===== src/rtl/gpu_fill_sched.sv =====
// Command scheduler for the rectangle-fill engine: buffers normalised, clamped
// fill commands and sequences the engine's start level one rectangle at a time.
module gpu_fill_sched #(
  parameter int unsigned WIDTH_BITS   = 10,
  parameter int unsigned HEIGHT_BITS  = 9,
  parameter int unsigned CHANNEL_BITS = 8,
  parameter int unsigned SCREEN_W     = 640,
  parameter int unsigned SCREEN_H     = 480,
  parameter int unsigned DEPTH        = 4
) (
  input  logic                         clk,
  input  logic                         rst,
  input  logic                         cmd_valid_i,
  output logic                         cmd_ready_o,
  input  logic [WIDTH_BITS-1:0]        cmd_x1_i,
  input  logic [HEIGHT_BITS-1:0]       cmd_y1_i,
  input  logic [WIDTH_BITS-1:0]        cmd_x2_i,
  input  logic [HEIGHT_BITS-1:0]       cmd_y2_i,
  input  logic [CHANNEL_BITS-1:0]      cmd_r_i,
  input  logic [CHANNEL_BITS-1:0]      cmd_g_i,
  input  logic [CHANNEL_BITS-1:0]      cmd_b_i,
  input  logic                         abort_i,
  output logic [WIDTH_BITS-1:0]        fill_x1_o,
  output logic [HEIGHT_BITS-1:0]       fill_y1_o,
  output logic [WIDTH_BITS-1:0]        fill_x2_o,
  output logic [HEIGHT_BITS-1:0]       fill_y2_o,
  output logic [CHANNEL_BITS-1:0]      fill_r_o,
  output logic [CHANNEL_BITS-1:0]      fill_g_o,
  output logic [CHANNEL_BITS-1:0]      fill_b_o,
  output logic                         fill_start_o,
  input  logic                         fill_done_i,
  output logic                         rect_done_o,
  output logic                         idle_o,
  output logic [$clog2(DEPTH+1)-1:0]   cmd_count_o
);

  localparam int unsigned CW = $clog2(DEPTH + 1);
  localparam int unsigned PW = $clog2(DEPTH);
  localparam int unsigned EW = 2 * WIDTH_BITS + 2 * HEIGHT_BITS + 3 * CHANNEL_BITS;
  localparam logic [WIDTH_BITS-1:0]  XMAX = WIDTH_BITS'(SCREEN_W - 1);
  localparam logic [HEIGHT_BITS-1:0] YMAX = HEIGHT_BITS'(SCREEN_H - 1);

  // FETCH is the cycle after the pop: the head is already in the fill registers
  // but LOAD (start low, coordinates stable) has not been entered yet.
  typedef enum logic [2:0] {S_IDLE, S_FETCH, S_LOAD, S_RUN, S_RELEASE} state_t;

  state_t                r_state, w_state_nxt;
  logic [EW-1:0]         r_mem [DEPTH];
  logic [PW-1:0]         r_wr, r_rd;
  logic [CW-1:0]         r_count, w_count_nxt;
  logic                  r_start, r_rect_done, r_idle, w_rect_done_nxt;
  logic [EW-1:0]         r_fill, w_entry;
  logic                  w_push, w_pop;
  logic [WIDTH_BITS-1:0]  w_xlo, w_xhi;
  logic [HEIGHT_BITS-1:0] w_ylo, w_yhi;

  always_comb begin
    w_xlo = (cmd_x1_i < cmd_x2_i) ? cmd_x1_i : cmd_x2_i;
    w_xhi = (cmd_x1_i < cmd_x2_i) ? cmd_x2_i : cmd_x1_i;
    w_ylo = (cmd_y1_i < cmd_y2_i) ? cmd_y1_i : cmd_y2_i;
    w_yhi = (cmd_y1_i < cmd_y2_i) ? cmd_y2_i : cmd_y1_i;
    if (w_xlo > XMAX) w_xlo = XMAX;
    if (w_xhi > XMAX) w_xhi = XMAX;
    if (w_ylo > YMAX) w_ylo = YMAX;
    if (w_yhi > YMAX) w_yhi = YMAX;
    w_entry = {w_xlo, w_ylo, w_xhi, w_yhi, cmd_r_i, cmd_g_i, cmd_b_i};
  end

  assign cmd_ready_o = (r_count != CW'(DEPTH));
  assign w_push      = cmd_valid_i && cmd_ready_o && !abort_i;
  assign w_pop       = (r_state == S_IDLE) && (r_count != '0) && !abort_i;
  assign w_count_nxt = abort_i ? '0 : (r_count + CW'(w_push) - CW'(w_pop));

  always_comb begin
    w_state_nxt     = r_state;
    w_rect_done_nxt = 1'b0;
    case (r_state)
      S_IDLE:    if (w_pop) w_state_nxt = S_FETCH;
      S_FETCH:   w_state_nxt = abort_i ? S_IDLE : S_LOAD;
      S_LOAD:    w_state_nxt = abort_i ? S_RELEASE : S_RUN;
      S_RUN: begin
        if (abort_i) begin
          w_state_nxt = S_RELEASE;
        end else if (fill_done_i) begin
          w_state_nxt     = S_RELEASE;
          w_rect_done_nxt = 1'b1;
        end
      end
      S_RELEASE: if (!fill_done_i) w_state_nxt = S_IDLE;
      default:   w_state_nxt = S_IDLE;
    endcase
  end

  always_ff @(posedge clk) begin
    if (w_push) r_mem[r_wr] <= w_entry;
  end

  always_ff @(posedge clk) begin
    if (rst) begin
      r_state     <= S_IDLE;
      r_wr        <= '0;
      r_rd        <= '0;
      r_count     <= '0;
      r_fill      <= '0;
      r_start     <= 1'b0;
      r_rect_done <= 1'b0;
      r_idle      <= 1'b1;
    end else begin
      r_state     <= w_state_nxt;
      r_count     <= w_count_nxt;
      r_start     <= (w_state_nxt == S_RUN);
      r_rect_done <= w_rect_done_nxt;
      r_idle      <= (w_state_nxt == S_IDLE) && (w_count_nxt == '0);
      if (abort_i) begin
        r_wr <= '0;
        r_rd <= '0;
      end else begin
        if (w_push) r_wr <= r_wr + PW'(1);
        if (w_pop) begin
          r_rd   <= r_rd + PW'(1);
          r_fill <= r_mem[r_rd];
        end
      end
    end
  end

  assign {fill_x1_o, fill_y1_o, fill_x2_o, fill_y2_o, fill_r_o, fill_g_o, fill_b_o} = r_fill;
  assign fill_start_o = r_start;
  assign rect_done_o  = r_rect_done;
  assign idle_o       = r_idle;
  assign cmd_count_o  = r_count;

endmodule


===== config.mk =====
export PLATFORM = asap7
export DESIGN_NAME = gpu_fill_sched
export DESIGN_NICKNAME = d
export VERILOG_FILES = /design/src/rtl/gpu_fill_sched.sv
export SDC_FILE = /design/constraint.sdc
export NUM_CORES = 1
export LEC_CHECK = 0
export BUFFER_PORTS_ARGS = -buffer_cell BUFx2_ASAP7_75t_R
export CORE_ASPECT_RATIO = 1.25
export CORE_MARGIN = 0.5
export CORE_UTILIZATION = 45
export CORNER = TC
export DETAILED_ROUTE_END_ITERATION = 10
export PLACE_DENSITY = 0.64
export RECOVER_POWER = 25
export SYNTH_ARGS = -nofsm -noshare
export SYNTH_HDL_FRONTEND = slang
export SYNTH_SLANG_ARGS = --single-unit

===== constraint.sdc =====
# times in ps, capacitances in fF
create_clock -name clk -period 509 [get_ports clk]
set_input_delay 101.8 -clock clk [delete_from_list [all_inputs] [get_ports clk]]
set_output_delay 101.8 -clock clk [all_outputs]
set_load 1 [all_outputs]

===== asap7_excerpts/config.mk =====
# From asap7/config.mk (excerpt)
# The design's config.mk overrides what is set with ?=.
export DONT_USE_CELLS          = *x1p*_ASAP7* *xp*_ASAP7*
export DONT_USE_CELLS          += SDF* ICG*
export MIN_ROUTING_LAYER       ?= M2
export MIN_CLK_ROUTING_LAYER   ?= M4
export MAX_ROUTING_LAYER       ?= M7

===== asap7_excerpts/tech.lef =====
# From asap7/lef/asap7_tech_1x_201209.lef (excerpt)
LAYER M2
  TYPE ROUTING ;
  DIRECTION HORIZONTAL ;
  WIDTH 0.018 ;
  PITCH 0.045 0.036 ;
END M2
LAYER M3
  TYPE ROUTING ;
  DIRECTION VERTICAL ;
  PITCH 0.036 ;
  WIDTH 0.018 ;
END M3
LAYER M4
  TYPE ROUTING ;
  DIRECTION HORIZONTAL ;
  PITCH 0.048 ;
  WIDTH 0.024 ;
END M4
LAYER M5
  TYPE ROUTING ;
  DIRECTION VERTICAL ;
  PITCH 0.048 ;
  WIDTH 0.024 ;
END M5
LAYER M6
  TYPE ROUTING ;
  DIRECTION HORIZONTAL ;
  PITCH 0.064 ;
  WIDTH 0.032 ;
END M6
LAYER M7
  TYPE ROUTING ;
  DIRECTION VERTICAL ;
  PITCH 0.064 ;
  WIDTH 0.032 ;
  TYPE ROUTING ;
  DIRECTION VERTICAL ;
END M7
# From asap7/lef/asap7sc7p5t_28_R_1x_220121a.lef (excerpt)
SITE asap7sc7p5t
  CLASS CORE ;
  SIZE 0.054 BY 0.270 ;
END asap7sc7p5t

===== asap7_excerpts/setRC.tcl =====
# From asap7/setRC.tcl (excerpt)
# kohm/um and fF/um, for estimates until the routed wires are extracted.
set_layer_rc -layer M2 -resistance 4.62311E-02 -capacitance 1.84542E-01
set_layer_rc -layer M3 -resistance 3.63251E-02 -capacitance 1.53955E-01
set_layer_rc -layer M4 -resistance 2.03083E-02 -capacitance 1.89434E-01
set_layer_rc -layer M5 -resistance 1.93005E-02 -capacitance 1.71593E-01
set_layer_rc -layer M6 -resistance 1.18619E-02 -capacitance 1.76146E-01
set_layer_rc -layer M7 -resistance 1.25311E-02 -capacitance 1.47030E-01
set_wire_rc -signal -resistance 3.23151E-02 -capacitance 1.73323E-01
set_wire_rc -clock -resistance 5.13971E-02 -capacitance 1.44549E-01

===== asap7_excerpts/cells.lib =====
/* An excerpt, not the whole library; the values are those that the flow read. It holds, for a
   selection of cell families, the type with the most instances after synthesis of the first run.
   Some cells of the worst setup path after layout of the first run are included. Delay tables are
   given for some arcs of that path, cut to the rows and columns near its slews and loads. Where
   several tables fit an arc's edges, the slowest sets its delay; tables that set no delay on this
   path are left out. All files have the units and conditions of the first. Other cells, attributes
   and tables are omitted. */
/* asap7/lib/NLDM/asap7sc7p5t_AO_RVT_TT_nldm_211120.lib.gz */
library (asap7sc7p5t_AO_RVT_TT_nldm_211120) {
  delay_model : table_lookup;
  capacitive_load_unit (1,ff);
  leakage_power_unit : "1pW";
  time_unit : "1ps";
  voltage_unit : "1V";
  nom_temperature : 25;
  nom_voltage : 0.7;
  operating_conditions (PVT_0P7V_25C) {
    process : 1;
    temperature : 25;
    voltage : 0.7;
  }
  cell (AO21x1_ASAP7_75t_R) {
    area : 0.08748;
    leakage_power () {
      value : 121.333;
    }
    pin (Y) {
      direction : output;
      function : "(A1 * A2) + (B)";
      max_capacitance : 46.08;
    }
    pin (A1) {
      direction : input;
      capacitance : 0.556025;
      rise_capacitance : 0.556025;
      fall_capacitance : 0.547479;
    }
    pin (A2) {
      direction : input;
      capacitance : 0.57002;
      rise_capacitance : 0.57002;
      fall_capacitance : 0.56961;
    }
    pin (B) {
      direction : input;
      capacitance : 0.570737;
      rise_capacitance : 0.56451;
      fall_capacitance : 0.570737;
    }
  }
}
/* asap7/lib/NLDM/asap7sc7p5t_INVBUF_RVT_TT_nldm_220122.lib.gz */
library (asap7sc7p5t_INVBUF_RVT_TT_nldm_211120) {
  lu_table_template (delay_template_7x7_x1) {
    variable_1 : input_net_transition;
    variable_2 : total_output_net_capacitance;
  }
  cell (BUFx6f_ASAP7_75t_R) {
    area : 0.1458;
    pin (Y) {
      direction : output;
      function : "A";
      max_capacitance : 184.32;
      timing () {
        related_pin : "A";
        timing_sense : positive_unate;
        timing_type : combinational;
        cell_fall (delay_template_7x7_x1) {
          index_1 ("10, 20, 40");
          index_2 ("46.08, 92.16");
          values ( \
            "43.2495, 68.5685", \
            "46.7578, 72.028", \
            "53.0502, 78.4474" \
          );
        }
      }
    }
    pin (A) {
      direction : input;
      capacitance : 1.20287;
      rise_capacitance : 1.20169;
      fall_capacitance : 1.20287;
    }
  }
  cell (INVx1_ASAP7_75t_R) {
    area : 0.04374;
    leakage_power () {
      value : 51.1588;
    }
    pin (Y) {
      direction : output;
      function : "!A";
      max_capacitance : 46.08;
    }
    pin (A) {
      direction : input;
      capacitance : 0.619928;
      rise_capacitance : 0.619928;
      fall_capacitance : 0.619647;
    }
  }
}
/* asap7/lib/NLDM/asap7sc7p5t_OA_RVT_TT_nldm_211120.lib.gz */
library (asap7sc7p5t_OA_RVT_TT_nldm_211120) {
  lu_table_template (delay_template_7x7_x1) {
    variable_1 : input_net_transition;
    variable_2 : total_output_net_capacitance;
  }
  cell (OA211x2_ASAP7_75t_R) {
    area : 0.11664;
    pin (Y) {
      direction : output;
      function : "(A1 * B * C) + (A2 * B * C)";
      max_capacitance : 92.16;
      timing () {
        related_pin : "B";
        timing_sense : positive_unate;
        timing_type : combinational;
        when : "(A1 * A2 * C)";
        cell_fall (delay_template_7x7_x1) {
          index_1 ("10, 20");
          index_2 ("1.44, 2.88");
          values ( \
            "36.8354, 40.8781", \
            "40.1358, 44.159" \
          );
        }
      }
      timing () {
        related_pin : "C";
        timing_sense : positive_unate;
        timing_type : combinational;
        when : "(A1 * A2 * B)";
        cell_fall (delay_template_7x7_x1) {
          index_1 ("160, 320");
          index_2 ("1.44, 2.88");
          values ( \
            "86.499, 91.0953", \
            "118.42, 123.889" \
          );
        }
      }
    }
    pin (A1) {
      direction : input;
      capacitance : 0.488092;
      rise_capacitance : 0.483123;
      fall_capacitance : 0.488092;
    }
    pin (A2) {
      direction : input;
      capacitance : 0.516908;
      rise_capacitance : 0.516651;
      fall_capacitance : 0.516908;
    }
    pin (B) {
      direction : input;
      capacitance : 0.393812;
      rise_capacitance : 0.393812;
      fall_capacitance : 0.387549;
    }
    pin (C) {
      direction : input;
      capacitance : 0.404454;
      rise_capacitance : 0.404454;
      fall_capacitance : 0.395856;
    }
  }
  cell (OA21x2_ASAP7_75t_R) {
    area : 0.10206;
    leakage_power () {
      value : 177.822;
    }
    pin (Y) {
      direction : output;
      function : "(A1 * B) + (A2 * B)";
      max_capacitance : 92.16;
    }
    pin (A1) {
      direction : input;
      capacitance : 0.554684;
      rise_capacitance : 0.547145;
      fall_capacitance : 0.554684;
    }
    pin (A2) {
      direction : input;
      capacitance : 0.584891;
      rise_capacitance : 0.583924;
      fall_capacitance : 0.584891;
    }
    pin (B) {
      direction : input;
      capacitance : 0.572654;
      rise_capacitance : 0.572654;
      fall_capacitance : 0.565111;
    }
  }
}
/* asap7/lib/NLDM/asap7sc7p5t_SEQ_RVT_TT_nldm_220123.lib */
library (asap7sc7p5t_SEQ_RVT_TT_nldm_220123) {
  lu_table_template (delay_template_7x7) {
    variable_1 : input_net_transition;
    variable_2 : total_output_net_capacitance;
  }
  cell (DFFHQNx1_ASAP7_75t_R) {
    area : 0.2916;
    leakage_power () {
      value : 229.737;
    }
    pin (QN) {
      direction : output;
      function : "IQN";
      max_capacitance : 46.08;
    }
    pin (CLK) {
      direction : input;
      capacitance : 0.474736;
      rise_capacitance : 0.474467;
      fall_capacitance : 0.474736;
    }
    pin (D) {
      direction : input;
      capacitance : 0.558822;
      rise_capacitance : 0.558822;
      fall_capacitance : 0.555706;
    }
    ff (IQN,IQNN) {
      clocked_on : "CLK";
      next_state : "!D";
    }
  }
  cell (DFFHQNx3_ASAP7_75t_R) {
    area : 0.32076;
    pin (QN) {
      direction : output;
      function : "IQN";
      max_capacitance : 92.16;
      timing () {
        related_pin : "CLK";
        timing_sense : non_unate;
        timing_type : rising_edge;
        cell_fall (delay_template_7x7) {
          index_1 ("10, 20");
          index_2 ("1.44, 2.88");
          values ( \
            "67.3921, 72.3184", \
            "70.7172, 75.6469" \
          );
        }
      }
    }
    pin (CLK) {
      direction : input;
      capacitance : 0.475262;
      rise_capacitance : 0.475262;
      fall_capacitance : 0.474992;
    }
    pin (D) {
      direction : input;
      capacitance : 0.55868;
      rise_capacitance : 0.55868;
      fall_capacitance : 0.555974;
    }
    ff (IQN,IQNN) {
      clocked_on : "CLK";
      next_state : "!D";
    }
  }
}
/* asap7/lib/NLDM/asap7sc7p5t_SIMPLE_RVT_TT_nldm_211120.lib.gz */
library (asap7sc7p5t_SIMPLE_RVT_TT_nldm_211120) {
  lu_table_template (delay_template_7x7_x1) {
    variable_1 : input_net_transition;
    variable_2 : total_output_net_capacitance;
  }
  cell (NAND2x1_ASAP7_75t_R) {
    area : 0.08748;
    leakage_power () {
      value : 91.2355;
    }
    pin (Y) {
      direction : output;
      function : "(!A) + (!B)";
      max_capacitance : 46.08;
    }
    pin (A) {
      direction : input;
      capacitance : 0.990183;
      rise_capacitance : 0.990183;
      fall_capacitance : 0.953971;
    }
    pin (B) {
      direction : input;
      capacitance : 0.990331;
      rise_capacitance : 0.988843;
      fall_capacitance : 0.990331;
    }
  }
  cell (OR3x1_ASAP7_75t_R) {
    area : 0.08748;
    pin (Y) {
      direction : output;
      function : "(A) + (B) + (C)";
      max_capacitance : 46.08;
      timing () {
        related_pin : "C";
        timing_sense : positive_unate;
        timing_type : combinational;
        cell_fall (delay_template_7x7_x1) {
          index_1 ("10, 20, 40, 80");
          index_2 ("0.72, 1.44, 2.88");
          values ( \
            "29.074, 32.6708, 38.621", \
            "31.1625, 34.7543, 40.6799", \
            "34.8504, 38.4776, 44.4442", \
            "40.131, 43.9123, 50.0861" \
          );
        }
      }
    }
    pin (A) {
      direction : input;
      capacitance : 0.591509;
      rise_capacitance : 0.591509;
      fall_capacitance : 0.589412;
    }
    pin (B) {
      direction : input;
      capacitance : 0.553062;
      rise_capacitance : 0.541743;
      fall_capacitance : 0.553062;
    }
    pin (C) {
      direction : input;
      capacitance : 0.553348;
      rise_capacitance : 0.540973;
      fall_capacitance : 0.553348;
    }
  }
}

Use of the excerpt's cells after synthesis of the first run --
Instances and area:
- DFFHQNx1 | number 323, total area 94.187 µm²
- AO21x1 | number 207, total area 18.108 µm²
- NAND2x1 | number 196, total area 17.146 µm²
- INVx1 | number 191, total area 8.354 µm²
- OA21x2 | number 178, total area 18.167 µm²
- OA211x2 | number 98, total area 11.431 µm²
- OR3x1 | number 54, total area 4.724 µm²
- BUFx6f | number 7, total area 1.021 µm²
- other types (34) | number 512, total area 55.389 µm²
- total | number 1766, total area 228.527 µm²

Worst setup path after layout of the first run, arc by arc --
Extracted parasitics: loads include the wires, and delays are computed at the effective capacitance, not at the whole load.
Launch: path kind flip-flop to flip-flop, launch clock arrival 85.2 ps
Arc by arc:
- DFFHQNx3 | arc CLK to QN, edges rise to fall, input wire delay 0.0 ps, input slew 17.6 ps, load 2.27 fF, cell delay 72.7 ps, arrival at the output 157.9 ps
- BUFx6f | arc A to Y, edges fall to fall, input wire delay 0.1 ps, input slew 29.5 ps, load 86.75 fF, cell delay 35.2 ps, arrival at the output 193.2 ps
- OA211x2 | arc C to Y, edges fall to fall, input wire delay 127.0 ps, input slew 401.8 ps, load 0.87 fF, cell delay 132.4 ps, arrival at the output 452.6 ps
- OR3x1 | arc C to Y, edges fall to fall, input wire delay 0.1 ps, input slew 25.9 ps, load 0.76 fF, cell delay 32.4 ps, arrival at the output 485.1 ps
- OA211x2 | arc B to Y, edges fall to fall, input wire delay 0.1 ps, input slew 15.6 ps, load 0.71 fF, cell delay 36.6 ps, arrival at the output 521.9 ps
End of the path: arrival 521.9 ps, data required time 587.5 ps, slack 65.6 ps

==> results of run 1 <==
-- cells by family (layout without fill, tap and decap cells) --
group,count (synthesis),in the layout,share of synthesized area [%]
compound gates,588,588,29.4
simple gates,503,503,19.5
buf+inv,333,387,8.57
flops,323,323,41.2
xor+xnor,13,13,0.951
fa+ha+maj,6,6,0.376
-- cell usage after synthesis (4+ instances only) --
cell type  count
MAJx2          5
AO31x2         6
NAND2x1      196
AO21x1       207
BUFx3         19
OR3x1         54
OR2x2          4
AND4x1         7
AOI21x1        6
AND3x1        71
INVx1        191
DFFHQNx1     323
AO32x1         7
OA21x2       178
XNOR2x2        7
BUFx2        110
NOR2x1        87
OA211x2       98
AND2x2        66
BUFx6f         7
AOI211x1      32
XNOR2x1        5
OR4x1         11
OA31x2        41
-- how the worst max path moves through the flow --
stage,cells after the start,end,from
2_1_floorplan,11,idle_o$_SDFF_PP1_,abort_i
3_3_place_gp,9,r_mem[3][25]$_DFFE_PP_,cmd_y1_i[8]
6_report,4,r_fill[18]$_SDFFE_PP0P_,r_rd[0]$_SDFFE_PP0P_
3_5_place_dp,9,r_mem[1][47]$_DFFE_PP_,cmd_y1_i[8]
5_1_grt,7,r_mem[2][60]$_DFFE_PP_,cmd_count_o[2]$_SDFF_PP0_
4_1_cts,8,r_mem[1][27]$_DFFE_PP_,cmd_count_o[2]$_SDFF_PP0_
-- stage by stage --
| step | instance area, sq um | setup slack, ps | util [%] |
|---|---|---|---|
| after floorplan | 229 | 91.8 | - |
| after global placement | 236 | 75.7 | 46.8 |
| after detailed placement | 236 | 70.7 | 46.8 |
| after CTS | 244 | 137 | 48.4 |
| after global routing | 244 | 75.8 | 48.3 |
| final | 244 | 65.6 | 48.3 |
-- final cells by class --
type / count / area (sq um)
clock inverters: 4 / 0.350
fillers: 2574 / 261
well taps: 186 / 5.42
repair buffers: 162 / 13.0
multi-input cells: 1110 / 115
flip-flops and latches: 323 / 94.2
clock buffers: 27 / 7.45
inverters: 194 / 8.56
-- state kept, by name, summed over array words and instances (netlist names), 2 cells and up --
register / count
r_mem: 248
r_fill: 62
cmd_count_o: 3
r_state: 3
r_rd: 2
r_wr: 2
-- worst reg2reg max path, stage by stage, from the launching register on --
cell and delay (ps):
DFFHQNx3 73, BUFx6f 35, OA211x2 259, OR3x1 33, OA211x2 37
-- metal layers --
layer	up-vias	wire length (microns)
M1	6012	-
M2	8422	1960
M3	653	2350
M4	81	322
M5	0	81
M6	0	0
M7	-	0
-- where the power goes --
group / internal, mW / leakage [nW] / switching [mW]
sequential: 0.902 / 71.7 / 0.0524
clock: 0.313 / 12.0 / 0.265
combinational: 0.218 / 139 / 0.170
total: 1.43 / 223 / 0.488
==> results.yml, run 1 <==
outcome:
  status: "finished, violations left"
  violations: "max-slew violations"
timing:
  finalHoldViolations: 0
  tns_ps: 0
  rsz0062_at_grt: "false"
  worstMarginPinSlew_ps: 420
  setup_viol: 0
  fin_skew_ps: 8.81
  maxSlewHeadroom_pct: -31.2
  fin_crit_ps: 443
  timing.hold.ws_ps: 30.3
  fmax_ghz: 2.26
  drv_slew: 59
  period_share_pct: 87.1
critical_path:
  r2r-start: "r_rd[0]$_SDFFE_PP0P_"
  cpPeakStageDelay_ps: 132
  slowest_stage: "OA211x2"
  crit_top_cell: "OA211x2"
  crit_type: "reg -> reg"
  crit_buf_inv: 1
  worstPathArrival_ps: 522
  cp.required_ps: 588
  critPathTopFamily: "compound AO/OA/AOI/OAI gates"
  endpoint_kind: "flop"
  r2r-end: "r_fill[18]$_SDFFE_PP0P_"
  worstRegToRegCells: 4
  reg2reg_slack_ps: 66
  start_kind: "flop"
  worstPathMaxFanout: 94
  path_cells: "BUFx6f, OA211x2, OR3x1, OA211x2"
pwr:
  peakVddDrop_mv: 3.84
  power.leakage_nw: 223
  p_per_area_nw_per_um2: 7880
  total_power_mw: 1.92
placement:
  dpl.cell_count: 1975
  place.gp.congestion: 0.528
  hpwl_microns: 2840
  io_buffers: 135
detailed_routing:
  firstDrtPassIters: 3
  ant_nets: 0
  drt_iter0_drc: 335
  vias: 15168
  route.detailed.drc: 0
  wl_per_cell_microns: 2.35
  vias_per_cell: 7.56
  wirelength_microns: 4710
cts:
  htree_levels: 1
  clock_latency_ps: 88
  cts_sinks: 323
  cts-root-buf: "BUFx8"
  cts_tree: "built"
  ctsResizeCount: 0
  clk_path_buf_depth: 3
  numCtsBuffers: 18
  path_clk_slew_ps: 20
  cts_hold_buf: 0
  cts_setup_buffers: 0
floorplan:
  initial_utilization_pct: 45.3
  boundaryPins: 136
  core-area_sq_um: 504
  die_area_sq_um: 554
  rows: 93
  die_w_microns: 21.2
  die_h_microns: 26.2
min_path:
  hp-start: "rst"
  whs_path_depth: 2
  worst_hold_path.endpoint: "r_state[0]$_SDFF_PP0_"
  hold_path.class: "in -> reg"
final_layout:
  drive_above_1_share_pct: 33.7
  n_antenna_cell: 0
  layout_commonest_cell: "DFFHQNx1"
  nets: 1877
  area_growth_pct: 6.65
  finalNonFillerCells: 2006
  final_cell_mix: "DFFHQNx1, AO21x1, NAND2x1"
grt:
  grtUsagem3_pct: 21.7
  grt_pass1_vias: 13762
  grt_start_max_net_pins: 157
  grt_most_used_layer: "M2"
  grt_pass1_wl_microns: 7290
  grt_overflow_total: 0
  grt_usage_pct: 10.1
  m2_usage_pct: 24.3
  m4_usage_pct: 1.41
logic_synthesis:
  yosys_warnings: 1
  yosys.cell_types.count: 42
  synth_async_sr_flop_share_pct: 0
  synth_area_per_cell_sq_um: 0.129
  synthesis.area_sq_um: 229
  yosysSeqAreaShare_pct: 41.2
  ys_seq_elements: 323
  synth_fp_nets: 1834
  synth_cells: 1766
  ys.flop_type: "DFFHQNx1"
  synth_area_leader_cell: "DFFHQNx1"
  synth_top_cell_area_share_pct: 41.2
  synthTopCellsByArea: "DFFHQNx1, OA21x2, AO21x1, NAND2x1, OA211x2"
flow_run:
  drv_cap: 0
Note: power is estimated with default switching activity, not from simulation.
==> inputs of run 2 (changes only) <==
--- a/config.mk
+++ b/config.mk
@@ -7,7 +7,7 @@
 export LEC_CHECK = 0
 export BUFFER_PORTS_ARGS = -buffer_cell BUFx2_ASAP7_75t_R
 export CORE_ASPECT_RATIO = 1.25
-export CORE_MARGIN = 0.5
+export CORE_MARGIN = 1.2
 export CORE_UTILIZATION = 45
 export CORNER = TC
 export DETAILED_ROUTE_END_ITERATION = 10
==> run 2 against run 1 <==
Effect of this change:
- the flow still finishes with violations (max-slew violations)
- first-iteration DRC count decreased by 13%
- sequential power about the same
- non-clock buffer count rose by 4
- worst hold slack improved by 1.8 ps
- via count rose by 0.76%
- critical path depth up 4
==> results.yml, run 2 (synthesized netlist as in run 1, its figures left out) <==
critical_path:
  worstPathArrival_ps: 475
  crit_top_cell: "AND2x2"
  slowest_stage: "AND2x2"
  path_cells: "INVx1, NAND2x2, AND2x2, AND3x1, AND2x2, BUFx10, NOR2x1, AO21x1"
  worstPathMaxFanout: 42
  endpoint_kind: "flop"
  crit_buf_inv: 2
  cpPeakStageDelay_ps: 76
  start_kind: "flop"
  cp.required_ps: 587
  crit_type: "reg -> reg"
  critPathTopFamily: "simple AND/OR/NAND/NOR gates"
pwr:
  peakVddDrop_mv: 2.94
  p_int_mw: 1.39
  power.switching_mw: 0.481
  power.leakage_nw: 222
  p_comb_share_pct: 20.7
  p_seq_share_pct: 51.0
  clkPwrFrac_pct: 28.4
  p_per_area_nw_per_um2: 7700
  p_sw_share_pct: 25.6
timing:
  fmax_ghz: 2.52
  finalHoldViolations: 0
  fin_crit_ps: 397
  maxSlewHeadroom_pct: -2.50
  period_share_pct: 78.0
  rsz0062_at_grt: "false"
  fin_skew_ps: 8.34
  setup_viol: 0
  worstMarginPinSlew_ps: 328
  setup_ws_ps: 112
  drv_slew: 36
  tns_ps: 0
floorplan:
  die_area_sq_um: 622
  die_w_microns: 22.6
  core-area_sq_um: 499
  initial_utilization_pct: 45.8
  boundaryPins: 136
  die_h_microns: 27.6
  rows: 92
grt:
  grt_pass1_vias: 13896
  grt_start_max_net_pins: 157
  grt_pass1_wl_microns: 7430
  grt_usage_pct: 9.13
  grt_overflow_total: 0
final_layout:
  largest-register: "r_mem"
  largest_reg_flops: 248
  fillers: 2506
  layout_commonest_cell: "DFFHQNx1"
  final_util_pct: 48.8
  area_growth_pct: 6.54
  final_cell_mix: "DFFHQNx1, AO21x1, NAND2x1"
  nets: 1881
  reg_top3: "r_mem x248, r_fill x62"
  fin_area_sq_um: 243
  drive_above_1_share_pct: 33.8
  n_antenna_cell: 0
cts:
  cts_sinks: 323
  cts-root-buf: "BUFx8"
  clock_latency_ps: 88
  clk_path_buf_depth: 3
  path_clk_slew_ps: 16
  htree_levels: 1
  cts_tree: "built"
  ctsResizeCount: 0
  cts_setup_buffers: 0
  cts_hold_buf: 0
  numCtsBuffers: 18
placement:
  io_buffers: 135
  pre_cts_slack_ps: 66.2
  place.gp.congestion: 0.535
  dpl_cell_area_sq_um: 237
  hpwl_microns: 3020
flow_run:
  drv_cap: 0
detailed_routing:
  drt_iter0_drc: 291
  vias_per_cell: 7.61
  wirelength_microns: 4840
  ant_nets: 0
  vias: 15283
  route.detailed.drc: 0
  firstDrtPassIters: 4
  wl_per_cell_microns: 2.41
outcome:
  status: "finished, violations left"
  violations: "max-slew violations"
min_path:
  hold_path.class: "in -> reg"
-- run 2: cell count changes in the layout (fill, tap and decap cells not counted) --
| cell | change |
|---|---|
| BUFx6f | -4 |
| NOR2x1 | -1 |
| CKINVDCx5p33 | +1 |
| BUFx24 | -1 |
| BUFx3 | +3 |
| INVx5 | -2 |
| BUFx4f | -1 |
| BUFx2 | +7 |
| NOR2x2 | +1 |
-- run 2: power by group through the flow --
stage	clock, mW	sequential [mW]	combinational, mW
floorplan	0	0.977	0.333
global placement	0	0.981	0.384
global route	0.557	0.959	0.408
detailed placement	0	0.982	0.387
finish	0.531	0.956	0.387
CTS	0.537	0.957	0.389
-- run 2: through the flow --
stage               hold slack [ps]  std cells  total power [mW]
floorplan                      57.1       1766              1.31
global placement               61.2       1977              1.37
detailed placement             60.1       1977              1.37
CTS                            29.8       2007              1.88
global route                   28.7       2007              1.92
finish                         32.1       2007              1.87
-- run 2: cell type report --
class                      count  area, sq um  area share (%)
multi-input combinational   1110          115            47.1
sequential                   323         94.2            38.7
timing repair buffer         166         13.4            5.52
inverter                     194         8.56            3.52
clock buffer                  27         6.65            2.73
tap                          184         5.37            2.20
clock inverter                 3        0.467           0.192
-- run 2: worst paths after layout --
check                            start                     end  slack, ps  cells after the start
max          cmd_count_o[2]$_SDFF_PP0_  r_mem[0][11]$_DFFE_PP_        112                      8
min                                rst   r_state[0]$_SDFF_PP0_         32                      2
max reg2reg  cmd_count_o[2]$_SDFF_PP0_  r_mem[0][11]$_DFFE_PP_        112                      8
min reg2reg      r_state[2]$_SDFF_PP0_   r_state[1]$_SDFF_PP0_         61                      1
-- run 2: per-layer routing --
| layer | GRT usage (%) | vias up | share of wire [%] | routed length (microns) |
|---|---|---|---|---|
| M5 | 1.60 | 0 | 2.2 | 108 |
| M2 | 21.6 | 8509 | 41 | 1980 |
| M3 | 19.4 | 668 | 50 | 2400 |
| M4 | 1.51 | 88 | 7.1 | 343 |
| M7 | 0 | - | 0 | 0 |
| M6 | 0 | 0 | 0 | 0 |
| M1 | - | 6018 | - | - |
